This run uses the IHP SG13G2 PDK with a modified .lib file. The gates' delay, capacitance and power values were changed, so the results differ from those of the original IHP SG13G2. The other PDK files (.lef, .gds, wire RC) are unchanged.

File: config.mk
export PLATFORM = ihp-sg13g2
export DESIGN_NAME = hash_collector
export DESIGN_NICKNAME = d
export VERILOG_FILES = /design/src/rtl/hash_collector.sv
export SDC_FILE = /design/constraint.sdc
export NUM_CORES = 2
export LEC_CHECK = 0
export CELL_PAD_IN_SITES_DETAIL_PLACEMENT = 1
export CELL_PAD_IN_SITES_GLOBAL_PLACEMENT = 1
export CORE_MARGIN = 20
export CORE_UTILIZATION = 53
export DETAILED_ROUTE_END_ITERATION = 7
export DONT_BUFFER_PORTS = 1
export LIB_FILES = /design/modified/sg13g2_stdcell_typ_1p20V_25C.lib
export PLACE_DENSITY = 0.79
export SYNTH_ARGS = -nofsm -noshare
export SYNTH_HDL_FRONTEND = slang
export SYNTH_SLANG_ARGS = --single-unit
File: constraint.sdc
create_clock -name clk -period 2.5 [get_ports clk]
set_clock_uncertainty 0.05 [all_clocks]
set_input_delay 0.125 -clock clk [delete_from_list [all_inputs] [get_ports clk]]
set_output_delay 0.125 -clock clk [all_outputs]
set_load 0.02 [all_outputs]
File: src/rtl/hash_collector.sv
// First-word-fall-through collector for 128-bit hashes with overflow detection and a saturating drop counter.
// Optional build macro HASH_DEDUP_EN suppresses an incoming hash equal to the last accepted one.
module hash_collector #(
  parameter int DEPTH      = 16,
  parameter int DROP_CNT_W = 16
) (
  input  logic                    clk,
  input  logic                    rst,
  input  logic                    i_valid,
  input  logic [127:0]            i_hash,
  output logic                    o_valid,
  output logic [127:0]            o_hash,
  input  logic                    i_ready,
  output logic [$clog2(DEPTH):0]  o_level,
  output logic                    o_overflow,
  input  logic                    i_clear_overflow,
  output logic [DROP_CNT_W-1:0]   o_drop_count
);

  localparam int PTR_W = $clog2(DEPTH);
  localparam int LVL_W = PTR_W + 1;

  logic [127:0]            mem_q [DEPTH];
  logic [PTR_W-1:0]        wr_ptr_q, wr_ptr_d, rd_ptr_q, rd_ptr_d, rd_next;
  logic [LVL_W-1:0]        level_q, level_d;
  logic                    valid_q, valid_d;
  logic [127:0]            hash_q, hash_d;
  logic                    overflow_q, overflow_d;
  logic [DROP_CNT_W-1:0]   drop_cnt_q, drop_cnt_d, drop_base;
  logic                    in_valid, full, push, pop, drop;
`ifdef HASH_DEDUP_EN
  logic [127:0]            last_hash_q, last_hash_d;
  logic                    last_v_q, last_v_d;
`endif

  always_comb begin
`ifdef HASH_DEDUP_EN
    in_valid = i_valid && !(last_v_q && (i_hash == last_hash_q));
`else
    in_valid = i_valid;
`endif
    pop      = valid_q && i_ready;
    full     = (level_q == LVL_W'(DEPTH));
    push     = in_valid && (!full || pop);
    drop     = in_valid && full && !pop;
    rd_next  = rd_ptr_q + PTR_W'(1);
    wr_ptr_d = push ? wr_ptr_q + PTR_W'(1) : wr_ptr_q;
    rd_ptr_d = pop ? rd_next : rd_ptr_q;

    level_d = level_q;
    case ({push, pop})
      2'b10:   level_d = level_q + LVL_W'(1);
      2'b01:   level_d = level_q - LVL_W'(1);
      default: level_d = level_q;
    endcase
    valid_d = (level_d != '0);

    // The head register always mirrors mem_q[rd_ptr_q]; an empty FIFO bypasses the array.
    hash_d = hash_q;
    if (pop) begin
      if (level_q > LVL_W'(1)) hash_d = mem_q[rd_next];
      else if (push)           hash_d = i_hash;
    end else if (!valid_q && push) begin
      hash_d = i_hash;
    end

    // A drop in the same cycle as a clear wins, leaving a count of one.
    drop_base  = i_clear_overflow ? '0 : drop_cnt_q;
    drop_cnt_d = (drop && !(&drop_base)) ? drop_base + DROP_CNT_W'(1) : drop_base;
    overflow_d = drop || (overflow_q && !i_clear_overflow);

`ifdef HASH_DEDUP_EN
    last_hash_d = push ? i_hash : last_hash_q;
    last_v_d    = push || last_v_q;
`endif
  end

  // NOTE: the storage array has no reset; every entry is written before the head can expose it.
  always_ff @(posedge clk) begin
    if (push) mem_q[wr_ptr_q] <= i_hash;
  end

  // NOTE: sequential state uses non-blocking assignments only, so every flop samples pre-edge values.
  always_ff @(posedge clk or negedge rst) begin
    if (!rst) begin
      wr_ptr_q   <= '0;
      rd_ptr_q   <= '0;
      level_q    <= '0;
      valid_q    <= 1'b0;
      hash_q     <= '0;
      overflow_q <= 1'b0;
      drop_cnt_q <= '0;
`ifdef HASH_DEDUP_EN
      last_hash_q <= '0;
      last_v_q    <= 1'b0;
`endif
    end else begin
      wr_ptr_q   <= wr_ptr_d;
      rd_ptr_q   <= rd_ptr_d;
      level_q    <= level_d;
      valid_q    <= valid_d;
      hash_q     <= hash_d;
      overflow_q <= overflow_d;
      drop_cnt_q <= drop_cnt_d;
`ifdef HASH_DEDUP_EN
      last_hash_q <= last_hash_d;
      last_v_q    <= last_v_d;
`endif
    end
  end

  assign o_valid      = valid_q;
  assign o_hash       = hash_q;
  assign o_level      = level_q;
  assign o_overflow   = overflow_q;
  assign o_drop_count = drop_cnt_q;

endmodule

File: ihp-sg13g2_excerpts/config.mk
# Excerpt of ihp-sg13g2/config.mk
# A value set with ?= is a default, which the design's own settings replace.
export DONT_USE_CELLS += \
sg13g2_lgcp_1 \
sg13g2_sighold \
sg13g2_slgcp_1 \
sg13g2_dfrbp_2
export MIN_ROUTING_LAYER    ?= Metal2
export MAX_ROUTING_LAYER    ?= Metal5
File: ihp-sg13g2_excerpts/tech.lef
# Excerpt of ihp-sg13g2/lef/sg13g2_tech.lef
LAYER Metal2
  TYPE ROUTING ;
  DIRECTION VERTICAL ;
  PITCH 0.48 ;
  WIDTH 0.20 ;
END Metal2
LAYER Metal3
  TYPE ROUTING ;
  DIRECTION HORIZONTAL ;
  PITCH 0.42 ;
  WIDTH 0.20 ;
END Metal3
LAYER Metal4
  TYPE ROUTING ;
  DIRECTION VERTICAL ;
  PITCH 0.48 ;
  WIDTH 0.20 ;
END Metal4
LAYER Metal5
  TYPE ROUTING ;
  DIRECTION HORIZONTAL ;
  PITCH 0.42 ;
  WIDTH 0.20 ;
END Metal5
# Excerpt of ihp-sg13g2/lef/sg13g2_stdcell.lef
SITE CoreSite
  CLASS CORE ;
  SIZE 0.48 BY 3.78 ;
END CoreSite
File: ihp-sg13g2_excerpts/setRC.tcl
# Excerpt of ihp-sg13g2/setRC.tcl
# kohm/um and pF/um, for estimates until the routed wires are extracted.
set_layer_rc -layer Metal2 -resistance 2.53519E-03 -capacitance 1.69121E-04
set_layer_rc -layer Metal3 -resistance 1.54329E-03 -capacitance 1.82832E-04
set_layer_rc -layer Metal4 -resistance 6.31424E-04 -capacitance 1.66454E-04
set_layer_rc -layer Metal5 -resistance 6.84051E-04 -capacitance 8.57431E-05
set_wire_rc -signal -resistance 2.07259E-03 -capacitance 1.73072E-04
set_wire_rc -clock -resistance 2.48603E-03 -capacitance 1.44812E-04
File: ihp-sg13g2_excerpts/modified/cells.lib
/* modified .lib (not the original values) */
/* An excerpt, not the whole library; the values are the modified ones that the flow read. It holds,
   for a selection of cell families, the type with the most total area after synthesis. Some cells
   of the worst setup path after synthesis are included. Some of that path's arcs have their delay
   table, with only the index points near the path's slews and loads. Where several tables fit an
   arc's edges, the slowest sets its delay; tables that set no delay on this path are left out.
   Further tables are examples, with their first few index points only. Other cells, attributes and
   tables are omitted. */
/* /design/modified/sg13g2_stdcell_typ_1p20V_25C.lib (modified) */
library (sg13g2_stdcell_typ_1p20V_25C) {
  delay_model : table_lookup;
  capacitive_load_unit (1,pf);
  leakage_power_unit : "1pW";
  time_unit : "1ns";
  voltage_unit : "1V";
  input_threshold_pct_fall : 50;
  input_threshold_pct_rise : 50;
  nom_voltage : 1.2;
  output_threshold_pct_fall : 50;
  output_threshold_pct_rise : 50;
  slew_lower_threshold_pct_fall : 20;
  slew_lower_threshold_pct_rise : 20;
  slew_upper_threshold_pct_fall : 80;
  slew_upper_threshold_pct_rise : 80;
  power_lut_template (POWER_7x7ds1) {
    variable_1 : input_transition_time;
    variable_2 : total_output_net_capacitance;
  }
  lu_table_template (TIMING_DELAY_7x7ds1) {
    variable_1 : input_net_transition;
    variable_2 : total_output_net_capacitance;
  }
  power_lut_template (passive_POWER_7x1ds1) {
    variable_1 : input_transition_time;
  }
  cell (sg13g2_a22oi_1) {
    area : 10.8486;
    cell_leakage_power : 183.302;
    pin (Y) {
      direction : "output";
      function : "!((A1*A2)+(B1*B2))";
      max_capacitance : 0.3;
      timing () {
        related_pin : "A1";
        timing_sense : negative_unate;
        timing_type : combinational;
        cell_rise (TIMING_DELAY_7x7ds1) {
          index_1 ("0.0186, 0.0966, 0.174");
          index_2 ("0.001, 0.0234");
          values ( \
            "0.0632681, 0.217093", \
            "0.0959728, 0.256062", \
            "0.115421, 0.288497" \
          );
        }
      }
      internal_power () {
        related_pin : "B2";
        rise_power (POWER_7x7ds1) {
          index_1 ("0.0186, 0.0966");
          index_2 ("0.001, 0.0234, 0.039");
          values ( \
            "0.00580296, 0.00635092, 0.00632447", \
            "0.00520912, 0.00584385, 0.00597934" \
          );
        }
      }
    }
    pin (A1) {
      direction : "input";
      capacitance : 0.00254496;
      rise_capacitance : 0.00252607;
      fall_capacitance : 0.00256385;
    }
    pin (A2) {
      direction : "input";
      capacitance : 0.00253847;
      rise_capacitance : 0.00258059;
      fall_capacitance : 0.00249635;
    }
    pin (B1) {
      direction : "input";
      capacitance : 0.00249105;
      rise_capacitance : 0.00260354;
      fall_capacitance : 0.00237857;
    }
    pin (B2) {
      direction : "input";
      capacitance : 0.00247262;
      rise_capacitance : 0.00252461;
      fall_capacitance : 0.00242064;
    }
  }
  cell (sg13g2_and2_1) {
    area : 9.072;
    cell_leakage_power : 96.327;
    pin (X) {
      direction : "output";
      function : "(A*B)";
      max_capacitance : 0.3;
      timing () {
        related_pin : "A";
        timing_sense : positive_unate;
        timing_type : combinational;
        cell_rise (TIMING_DELAY_7x7ds1) {
          index_1 ("0.0186, 0.0966, 0.174");
          index_2 ("0.001, 0.0234, 0.039");
          values ( \
            "0.0848608, 0.172905, 0.228845", \
            "0.126064, 0.215354, 0.271196", \
            "0.153102, 0.24345, 0.299581" \
          );
        }
      }
    }
    pin (A) {
      direction : "input";
      capacitance : 0.00300022;
      rise_capacitance : 0.00300236;
      fall_capacitance : 0.00299807;
    }
    pin (B) {
      direction : "input";
      capacitance : 0.00299262;
      rise_capacitance : 0.00305561;
      fall_capacitance : 0.00292963;
    }
  }
  cell (sg13g2_buf_1) {
    area : 7.2576;
    cell_leakage_power : 103.698;
    pin (X) {
      direction : "output";
      function : "A";
      max_capacitance : 0.3;
    }
    pin (A) {
      direction : "input";
      capacitance : 0.002535;
      rise_capacitance : 0.00256786;
      fall_capacitance : 0.00250214;
    }
  }
  cell (sg13g2_buf_4) {
    area : 14.5152;
    pin (X) {
      direction : "output";
      function : "A";
      max_capacitance : 1.2;
      timing () {
        related_pin : "A";
        timing_sense : positive_unate;
        timing_type : combinational;
        cell_rise (TIMING_DELAY_7x7ds1) {
          index_1 ("0.0186, 0.0966");
          index_2 ("0.001, 0.0936");
          values ( \
            "0.07228, 0.149401", \
            "0.114813, 0.193141" \
          );
        }
        cell_fall (TIMING_DELAY_7x7ds1) {
          index_1 ("0.0186, 0.0966, 0.174, 0.3294");
          index_2 ("0.001, 0.0936");
          values ( \
            "0.0636935, 0.129179", \
            "0.101842, 0.168356", \
            "0.127016, 0.195657", \
            "0.162837, 0.23642" \
          );
        }
      }
    }
    pin (A) {
      direction : "input";
      capacitance : 0.00414641;
      rise_capacitance : 0.0043223;
      fall_capacitance : 0.00397052;
    }
  }
  cell (sg13g2_dfrbpq_1) {
    area : 48.9888;
    cell_leakage_power : 454.359;
    pin (Q) {
      direction : "output";
      function : "IQ";
      max_capacitance : 0.3;
      timing () {
        related_pin : "CLK";
        timing_sense : non_unate;
        timing_type : rising_edge;
        cell_rise (TIMING_DELAY_7x7ds1) {
          index_1 ("0.0186, 0.0966, 0.174");
          index_2 ("0.0234, 0.039");
          values ( \
            "0.387723, 0.463526", \
            "0.454479, 0.530485", \
            "0.499188, 0.575174" \
          );
        }
      }
    }
    pin (CLK) {
      direction : "input";
      capacitance : 0.00249271;
      rise_capacitance : 0.00267242;
      fall_capacitance : 0.00228306;
      internal_power () {
        rise_power (passive_POWER_7x1ds1) {
          index_1 ("0.0186, 0.0966");
          values ( \
            "0.0198842, 0.0191889" \
          );
        }
      }
    }
    pin (D) {
      direction : "input";
      capacitance : 0.00127766;
      rise_capacitance : 0.00126858;
      fall_capacitance : 0.00128675;
    }
    pin (RESET_B) {
      direction : "input";
      capacitance : 0.00457799;
      rise_capacitance : 0.00458693;
      fall_capacitance : 0.00457054;
    }
    ff (IQ,IQN) {
      clear : "RESET_B'";
      clocked_on : "CLK";
      next_state : "D";
    }
  }
  cell (sg13g2_inv_1) {
    area : 5.4432;
    cell_leakage_power : 42.8422;
    pin (Y) {
      direction : "output";
      function : "!(A)";
      max_capacitance : 0.3;
      timing () {
        related_pin : "A";
        timing_sense : negative_unate;
        timing_type : combinational;
        cell_rise (TIMING_DELAY_7x7ds1) {
          index_1 ("0.0186, 0.0966");
          index_2 ("0.001, 0.0234, 0.039");
          values ( \
            "0.0213873, 0.0882928, 0.133262", \
            "0.0414267, 0.132474, 0.179236" \
          );
        }
      }
    }
    pin (A) {
      direction : "input";
      capacitance : 0.00349829;
      rise_capacitance : 0.00356142;
      fall_capacitance : 0.00343517;
    }
  }
  cell (sg13g2_mux2_1) {
    area : 18.144;
    cell_leakage_power : 332.558;
    pin (X) {
      direction : "output";
      function : "(!S*A0)+(S*A1)";
      max_capacitance : 0.3;
      timing () {
        related_pin : "S";
        timing_sense : negative_unate;
        timing_type : combinational;
        when : "(A0 * !A1)";
        cell_rise (TIMING_DELAY_7x7ds1) {
          index_1 ("0.0186, 0.0966, 0.174");
          index_2 ("0.001, 0.0234");
          values ( \
            "0.125963, 0.201436", \
            "0.162261, 0.237848", \
            "0.184835, 0.260393" \
          );
        }
      }
      internal_power () {
        related_pin : "S";
        rise_power (POWER_7x7ds1) {
          index_1 ("0.0186, 0.0966, 0.174");
          index_2 ("0.001, 0.0234");
          values ( \
            "0.00998445, 0.0104031", \
            "0.00988397, 0.0102814", \
            "0.00984965, 0.0101692" \
          );
        }
      }
    }
    pin (A0) {
      direction : "input";
      capacitance : 0.00291958;
      rise_capacitance : 0.00296416;
      fall_capacitance : 0.00287498;
    }
    pin (A1) {
      direction : "input";
      capacitance : 0.00302884;
      rise_capacitance : 0.00307325;
      fall_capacitance : 0.00298444;
    }
    pin (S) {
      direction : "input";
      capacitance : 0.00530283;
      rise_capacitance : 0.00535142;
      fall_capacitance : 0.00525423;
    }
  }
  cell (sg13g2_nand3_1) {
    area : 9.072;
    cell_leakage_power : 103.75;
    pin (Y) {
      direction : "output";
      function : "!(A*B*C)";
      max_capacitance : 0.3;
      timing () {
        related_pin : "A";
        timing_sense : negative_unate;
        timing_type : combinational;
        cell_rise (TIMING_DELAY_7x7ds1) {
          index_1 ("0.0186, 0.0966");
          index_2 ("0.001, 0.0234");
          values ( \
            "0.0422707, 0.147489", \
            "0.0813354, 0.218407" \
          );
        }
      }
    }
    pin (A) {
      direction : "input";
      capacitance : 0.002563;
      rise_capacitance : 0.00259501;
      fall_capacitance : 0.00253098;
    }
    pin (B) {
      direction : "input";
      capacitance : 0.00267845;
      rise_capacitance : 0.00277227;
      fall_capacitance : 0.00258462;
    }
    pin (C) {
      direction : "input";
      capacitance : 0.00265146;
      rise_capacitance : 0.00275922;
      fall_capacitance : 0.0025437;
    }
  }
  cell (sg13g2_nor2_2) {
    area : 10.8864;
    pin (Y) {
      direction : "output";
      function : "!(A+B)";
      max_capacitance : 0.3;
      timing () {
        related_pin : "B";
        timing_sense : negative_unate;
        timing_type : combinational;
        cell_rise (TIMING_DELAY_7x7ds1) {
          index_1 ("0.0966, 0.174, 0.3294");
          index_2 ("0.001, 0.0234");
          values ( \
            "0.0608702, 0.157226", \
            "0.0733323, 0.190703", \
            "0.090615, 0.241896" \
          );
        }
      }
    }
    pin (A) {
      direction : "input";
      capacitance : 0.00458462;
      rise_capacitance : 0.0045485;
      fall_capacitance : 0.00462074;
    }
    pin (B) {
      direction : "input";
      capacitance : 0.00442741;
      rise_capacitance : 0.00454338;
      fall_capacitance : 0.00431143;
    }
  }
  cell (sg13g2_nor2b_1) {
    area : 9.072;
    cell_leakage_power : 141.981;
    pin (Y) {
      direction : "output";
      function : "!(A+!B_N)";
      max_capacitance : 0.3;
    }
    pin (A) {
      direction : "input";
      capacitance : 0.00230955;
      rise_capacitance : 0.00236793;
      fall_capacitance : 0.00225117;
    }
    pin (B_N) {
      direction : "input";
      capacitance : 0.00179008;
      rise_capacitance : 0.00181394;
      fall_capacitance : 0.00176623;
    }
  }
  cell (sg13g2_o21ai_1) {
    area : 9.072;
    cell_leakage_power : 164.632;
    pin (Y) {
      direction : "output";
      function : "!((A1+A2)*B1)";
      max_capacitance : 0.3;
      timing () {
        related_pin : "A1";
        timing_sense : negative_unate;
        timing_type : combinational;
        cell_rise (TIMING_DELAY_7x7ds1) {
          index_1 ("0.0186, 0.0966");
          index_2 ("0.001, 0.0234, 0.039");
          values ( \
            "0.0929097, 0.310842, 0.460068", \
            "0.132534, 0.355884, 0.505504" \
          );
        }
      }
    }
    pin (A1) {
      direction : "input";
      capacitance : 0.00384357;
      rise_capacitance : 0.00394917;
      fall_capacitance : 0.00373797;
    }
    pin (A2) {
      direction : "input";
      capacitance : 0.00380828;
      rise_capacitance : 0.0040214;
      fall_capacitance : 0.00359517;
    }
    pin (B1) {
      direction : "input";
      capacitance : 0.00365898;
      rise_capacitance : 0.00376157;
      fall_capacitance : 0.00355639;
    }
  }
  cell (sg13g2_or2_1) {
    area : 9.072;
    cell_leakage_power : 129.831;
    pin (X) {
      direction : "output";
      function : "(A+B)";
      max_capacitance : 0.3;
      timing () {
        related_pin : "A";
        timing_sense : positive_unate;
        timing_type : combinational;
        cell_rise (TIMING_DELAY_7x7ds1) {
          index_1 ("0.0186, 0.0966");
          index_2 ("0.001, 0.0234, 0.039");
          values ( \
            "0.0789134, 0.171277, 0.232084", \
            "0.130943, 0.224039, 0.28492" \
          );
        }
      }
    }
    pin (A) {
      direction : "input";
      capacitance : 0.00269094;
      rise_capacitance : 0.00268064;
      fall_capacitance : 0.00270123;
    }
    pin (B) {
      direction : "input";
      capacitance : 0.00250386;
      rise_capacitance : 0.00256037;
      fall_capacitance : 0.00244734;
    }
  }
  cell (sg13g2_tiehi) {
    area : 7.2576;
    cell_leakage_power : 63.8727;
    pin (L_HI) {
      direction : "output";
      function : "1";
    }
  }
  cell (sg13g2_xnor2_1) {
    area : 14.5152;
    cell_leakage_power : 278.517;
    pin (Y) {
      direction : "output";
      function : "!(A^B)";
      max_capacitance : 0.3;
      timing () {
        related_pin : "A";
        timing_sense : non_unate;
        timing_type : combinational;
        cell_rise (TIMING_DELAY_7x7ds1) {
          index_1 ("0.0186, 0.0966, 0.174");
          index_2 ("0.001, 0.0234");
          values ( \
            "0.0674512, 0.231155", \
            "0.101603, 0.271043", \
            "0.122819, 0.305495" \
          );
        }
      }
    }
    pin (A) {
      direction : "input";
      capacitance : 0.00449743;
      rise_capacitance : 0.00452398;
      fall_capacitance : 0.00447088;
    }
    pin (B) {
      direction : "input";
      capacitance : 0.00407065;
      rise_capacitance : 0.00408769;
      fall_capacitance : 0.00405361;
    }
  }
}
Results with the modified .lib:
* Word-level counts from Yosys, hierarchy flattened
Memories as Yosys holds them, arrays and structs flattened. Cells that the tools add are included.
Storage, ports and cells: input port bits 133, bits in latches 0, ROM bits 0, logic and storage cells 45, bits in writable memories 2048, memories 1, flip-flop bits (word level) 159, output and inout bits 151
Cells by class: magnitude comparators 1, equal/unequal tests 4, reduce and logical (&&, ||, !) cells 18, add/subtract/negate cells 5, bitwise operators 0, $mul 0, muxes and demuxes 9, div/mod/pow operators 0, shifts and indexed selects 0
Memories:
- mem_q | depth 16, width 128, rd ports 1, clocked after Yosys merged registers in 0, write ports 1, RTL line 23 | logic [127:0] mem_q [DEPTH];
Operators with widths (number):
- $mux 128 | 4
- $mux 16 | 2
- $add 16x1->16 const B | 1
- $reduce_and 16->1 | 1
- $pmux 5 s2 | 1
- $add 4x1->4 const B | 2
- $logic_and 1x1->1 | 7
- $add 5x1->5 const B | 1
- $eq 5x5->1 const B | 1
- $gt 5x1->1 const B | 1
- $logic_not 1->1 | 5
- $reduce_bool 5->1 | 1
- $sub 5x1->5 const B | 1
- $ne 3x2->1 const B | 1
- $eq 2x1->1 const B | 1
- $eq 2x2->1 const B | 1
- $logic_or 1x1->1 | 2
- $mux 1 | 2
- $reduce_and 2->1 | 1
- $reduce_bool 2->1 | 1

* Logic depth before layout (Yosys ltp)
word-level depth 7, mapped depth 13, depth with buffers taken out 6

* Worst setup path before layout
No wires, ideal clock.
path type reg2reg, from register valid_q, in the netlist o_valid, to memory mem_q[13][100], slack 377 ps, period minus slack after synthesis 2123 ps, stages on the path, launching flop included 14, data required time 2242 ps, buffers on the path 7, arrival 1865 ps, setup time 208 ps, path through dfrbpq_1 -> buf_8 -> nand2_2 -> buf_4 -> nand3_1 -> buf_4 -> nand3_1 -> nor2_2 -> buf_4 -> nand3_1 -> buf_4 -> buf_16 -> buf_16 -> mux2_1
Between the ends: longest elaborated chain between the ends 5
Ends and longest elaborated chain:
- start, declared | RTL line 26 | logic valid_q, valid_d;
- start signal, assigned | RTL line 101 | valid_q <= valid_d;
- $logic_and 1x1->1 | RTL line 42 | pop = valid_q && i_ready;
- $logic_or 1x1->1 | RTL line 44 | push = in_valid && (!full || pop);
- $logic_and 1x1->1 | RTL line 44
- $mux 1 | RTL line 80 | if (push) mem_q[wr_ptr_q] <= i_hash;
- $mux 1 (implied by the code) | RTL line 80
- end, declared | RTL line 23
No other way between the ends.

* Final worst setup path
from register level_q[4], in the netlist o_level[4], to memory mem_q[7][50]
Between the ends: longest elaborated chain between the ends 6
Ends and longest elaborated chain:
- start, declared | RTL line 25 | logic [LVL_W-1:0] level_q, level_d;
- start signal, assigned | RTL line 100 | level_q <= level_d;
- $eq 5x5->1 | RTL line 43 | full = (level_q == LVL_W'(DEPTH));
- $logic_not 1->1 | RTL line 44
- $logic_or 1x1->1 | RTL line 44
- $logic_and 1x1->1 | RTL line 44
- $mux 1 | RTL line 80
- $mux 1 (implied by the code) | RTL line 80
No other way between the ends.

* The excerpt's cells in the synthesized netlist
Cells by type:
- dfrbpq_1 | number 2207, area of all instances 108118.3 µm²
- mux2_1 | number 2362, area of all instances 42856.1 µm²
- a22oi_1 | number 512, area of all instances 5554.5 µm²
- o21ai_1 | number 517, area of all instances 4690.2 µm²
- buf_1 | number 450, area of all instances 3265.9 µm²
- nand3_1 | number 343, area of all instances 3111.7 µm²
- nor2b_1 | number 340, area of all instances 3084.5 µm²
- buf_4 | number 124, area of all instances 1799.9 µm²
- or2_1 | number 132, area of all instances 1197.5 µm²
- xnor2_1 | number 17, area of all instances 246.8 µm²
- and2_1 | number 6, area of all instances 54.4 µm²
- inv_1 | number 9, area of all instances 49.0 µm²
- nor2_2 | number 1, area of all instances 10.9 µm²
- tiehi | number 1, area of all instances 7.3 µm²
- other types (22) | number 1573, area of all instances 16072.0 µm²
- total | number 8594, area of all instances 190118.9 µm²

* Slew, load and delay along the worst setup path after synthesis
No wires, ideal clock.
Start of the path: path type reg2reg, clock arrival at the launching flip-flop 0.0000 ns
Arc by arc:
- dfrbpq_1 | arc CLK to Q, edge in and out rise to rise, input transition 0.0000 ns, fanout 2, load 0.0298 pF, arc delay 0.4027 ns, output arrival 0.4027 ns
- buf_8 | arc A to X, edge in and out rise to rise, input transition 0.2250 ns, fanout 5, load 0.0153 pF, arc delay 0.1386 ns, output arrival 0.5413 ns
- nand2_2 | arc A to Y, edge in and out rise to fall, input transition 0.0318 ns, fanout 1, load 0.0040 pF, arc delay 0.0628 ns, output arrival 0.6041 ns
- buf_4 | arc A to X, edge in and out fall to fall, input transition 0.0450 ns, fanout 7, load 0.0217 pF, arc delay 0.0913 ns, output arrival 0.6954 ns
- nand3_1 | arc A to Y, edge in and out fall to rise, input transition 0.0329 ns, fanout 1, load 0.0043 pF, arc delay 0.0659 ns, output arrival 0.7612 ns
- buf_4 | arc A to X, edge in and out rise to rise, input transition 0.0682 ns, fanout 5, load 0.0141 pF, arc delay 0.1103 ns, output arrival 0.8715 ns
- nand3_1 | arc C to Y, edge in and out rise to fall, input transition 0.0342 ns, fanout 2, load 0.0084 pF, arc delay 0.1768 ns, output arrival 1.0484 ns
- nor2_2 | arc B to Y, edge in and out fall to rise, input transition 0.1624 ns, fanout 1, load 0.0043 pF, arc delay 0.0884 ns, output arrival 1.1368 ns
- buf_4 | arc A to X, edge in and out rise to rise, input transition 0.0717 ns, fanout 4, load 0.0179 pF, arc delay 0.1155 ns, output arrival 1.2522 ns
- nand3_1 | arc C to Y, edge in and out rise to fall, input transition 0.0380 ns, fanout 1, load 0.0040 pF, arc delay 0.1348 ns, output arrival 1.3870 ns
- buf_4 | arc A to X, edge in and out fall to fall, input transition 0.1018 ns, fanout 5, load 0.0658 pF, arc delay 0.1502 ns, output arrival 1.5372 ns
- buf_16 | arc A to X, edge in and out fall to fall, input transition 0.0663 ns, fanout 7, load 0.1314 pF, arc delay 0.1114 ns, output arrival 1.6487 ns
- buf_16 | arc A to X, edge in and out fall to fall, input transition 0.0423 ns, fanout 10, load 0.0525 pF, arc delay 0.0853 ns, output arrival 1.7339 ns
- mux2_1 | arc S to X, edge in and out fall to rise, input transition 0.0270 ns, fanout 1, load 0.0013 pF, arc delay 0.1308 ns, output arrival 1.8647 ns
At the end point: arrival 1.8647 ns, data required time 2.2420 ns, slack 0.3773 ns

Results with the modified .lib:
==> impl_results.md <==
- Status: complete, but fails checks
- Failing checks: hold timing, fanout limit
- Vias per Instance: 6.41
- Setup violation total in the final timing report: 0
- Actual slew at the worst max-slew pin: 0.519 ns
- Io pins: 284
- Total clock sinks: 2207
- Cts bufs inserted: 357
- FMAX: 406 MHz
- Final period util: 98.5%
- TNS Setup: 0 ns
- Max Slew Vio Count: 0
- Min-delay worst type: primary input to async pin
- Later-pin clock latency in the skew report: 0.49 ns
- Share of the synthesized area in the top cell type: roughly 57%
- N_taps: 0
- Routed wire length: 478000 um
- Final ANT Viol Nets: 0
- Type of origin of the critical path: flop
- Area leader, netlist: dfrbpq_1
- Remaining DRCs: 0
- Area fraction in compound gates after synthesis: 8.37%
- Pre-CTS WS: -0.290 ns
- Busiest grt layer: Metal2
- Crit path kind: flop to flop
- Mapped Cells: approximately 8600
- Syn-to-layout area delta: 23.3%
- Global-route wire length before repair: roughly 670000 um
- Leakage: 8940 nW
- Util after Layout: 66.0%
- Fill count: 19700
- Fin crit period: between 2 and 2.5 ns
- Drt wl/cell: 40.6 um
- DR iter-0 viols: 4301
- Ratio of cells with drive above 1 in the final layout: approximately a tenth
- Critical path peak fanout: 8
- RSZ-0062 raised after global routing: true
- Num rows: 157
- YS warnings: 1
- Metal3 usage: approximately 23%
- Clock buffer depth: 4
- Final nets: 11900
- GRT Overall Usage: approximately 14%
- Most numerous cell in the Yosys netlist: mux2_1
- Die H: about 640 um
- Drt pass-1 iters: 5
- CTS clk-pin slew, worst paths: 0.02 ns
- Metal2 Use GR: 34.6%
- Worst Path Arrival: 2.69 ns
- Smallest hold slack: -0.133 ns
- Initial antenna violation count: 13
- Final hold vios: 69
- Clock tree root driver cell: buf_16
- Combinational family with the most area after synthesis: multiplexers
- WP data required: 2.73 ns
- Vias: 75400
- Post-synthesis xor/xnor area fraction: 0.199%
- CTS tree: done
- Synth Cell Area: 190000 um^2
- Max-cap viol count: 0
- Largest net degree at the start of global routing: 139
- Synth cell count leaders: mux2_1, dfrbpq_1, a21oi_1, o21ai_1, a22oi_1
- Mux cell area share after synthesis: a little under a quarter
- Grt Metal4 use: less than 1%
- Vias in the first global route: 78800
- Routability cong.: ~0.48
- Netlist cell types: 36
- I/O Buffers: 0
- Rel. slew slack: between 70% and 80%
- Total power divided by cell area: 942 nW/um^2
- Peak supply drop: 23.2 mV
- Final worst slack: 0.0369 ns
- Core ar.: 355000 um^2
- Top cells by area, synth: dfrbpq_1, mux2_1, a22oi_1, a21oi_1, o21ai_1
- HPWL after detailed placement: 335000 um
- Top FF cell, synth: dfrbpq_1
- Die area: 408000 um^2
- CTS H-tree depth: 6
- CP endpoint kind: flop
- Seq/Total Area, Yosys: 56.9%
- Count of state elements after synthesis: 2207
- Overflow left after global routing: 0
- Die Wd: 639 um
- Simple-gate share of the synthesized area: 6.62%
- Max-fanout violation count: 5
- Initial Utilization: 53.5%
- Synthesized area per cell: 22.1 um^2
[final cells by class]
| class | instances | area, um^2 | share of cell area [%] |
|---|---|---|---|
| antenna | 2 | 10.9 | 0.00464 |
| clock buffer | 402 | 18200 | 7.76 |
| inverter | 9 | 49.0 | 0.0209 |
| multi-input combinational | 5407 | 71800 | 30.6 |
| sequential | 2207 | 108000 | 46.1 |
| tie | 2048 | 14900 | 6.34 |
| timing repair buffer | 1688 | 21400 | 9.14 |
[worst paths after layout]
kind,startpoint,end,slack [ns],cells past startpoint
setup / recovery,o_level[4],mem_q[7][50],0.04,9
hold / removal,rst,o_level[3],-0.13,0
setup reg to reg,o_level[4],mem_q[7][50],0.04,9
hold reg to reg,mem_q[1][117],mem_q[1][117],0.44,1
max in group asynchronous,rst,o_level[4],1.68,3
min in group clk,i_ready,o_level[0],0.18,3
[per-stage QoR]
| step | std cells | power (mW) | hold slack (ns) | instance area, um^2 |
|---|---|---|---|---|
| floorplan | 10600 | 164 | 0.245 | 205000 |
| finish | 11800 | 221 | -0.133 | 234000 |
| global route | 11800 | 226 | 0.0127 | 234000 |
| detailed placement | 10900 | 180 | 0.174 | 211000 |
| global placement | 10900 | 178 | 0.169 | 211000 |
| CTS | 11500 | 220 | -0.409 | 232000 |
[flip-flops by register name (all words and copies together), names as in the netlist]
signal,count
mem_q,2048
o_drop_count,16
o_hash,128
o_level,5
o_overflow,1
o_valid,1
rd_ptr_q,4
wr_ptr_q,4
[cells in the final DEF (no fill, tap or decap), types with 8 or more instances in the layout]
cell,instances
mux2_1,2362
dfrbpq_1,2202
tiehi,2048
buf_1,831
a21oi_1,521
o21ai_1,517
a22oi_1,512
buf_16,464
nand3_1,343
nor2b_1,337
nand2_1,325
buf_2,270
buf_8,247
buf_4,143
dlygate4sd3_1,135
or2_1,132
nand3b_1,129
a21o_1,71
nand2b_1,63
nor2_1,20
xnor2_1,17
xor2_1,9
inv_1,9
nand4_1,8
[where the power goes]
part	internal, mW	switching, mW
combinational	26.1	20.7
sequential	128	7.26
clock	27.5	11.6
total	181	39.6
[layer usage]
| metal | share of wire [%] | wire length, um |
|---|---|---|
| Metal2 | 52 | 251000 |
| Metal5 | 0.058 | 275 |
| Metal3 | 44 | 213000 |
| Metal4 | 3.0 | 14300 |
[cell families (layout without fill, tap and decap cells)]
kind of cell    after synthesis  in the layout
xor+xnor                     26             26
compound gates             1624           1624
buf+inv                     979           2099
other cells                   1           2050
simple gates               1395           1395
flops                      2207           2207
mux                        2362           2362
[repair_timing]
action,in CTS,in global routing
pin swaps,3,8
hold buffers,128,7
hold endpoints to repair,2223,67
setup buffers,1,16
endpoints found under the setup margin,621,574
resized for setup,12,86
[worst max-delay path: stages, from the launching register on]
cell	delay (ns)
dfrbpq_1	0.31
nor2b_2	0.12
nand3_1	0.18
buf_2	0.20
nand4_1	0.31
buf_1	0.18
nor2_2	0.19
buf_2	0.25
buf_2	0.23
mux2_1	0.22
(Power assumes the default switching activity.)
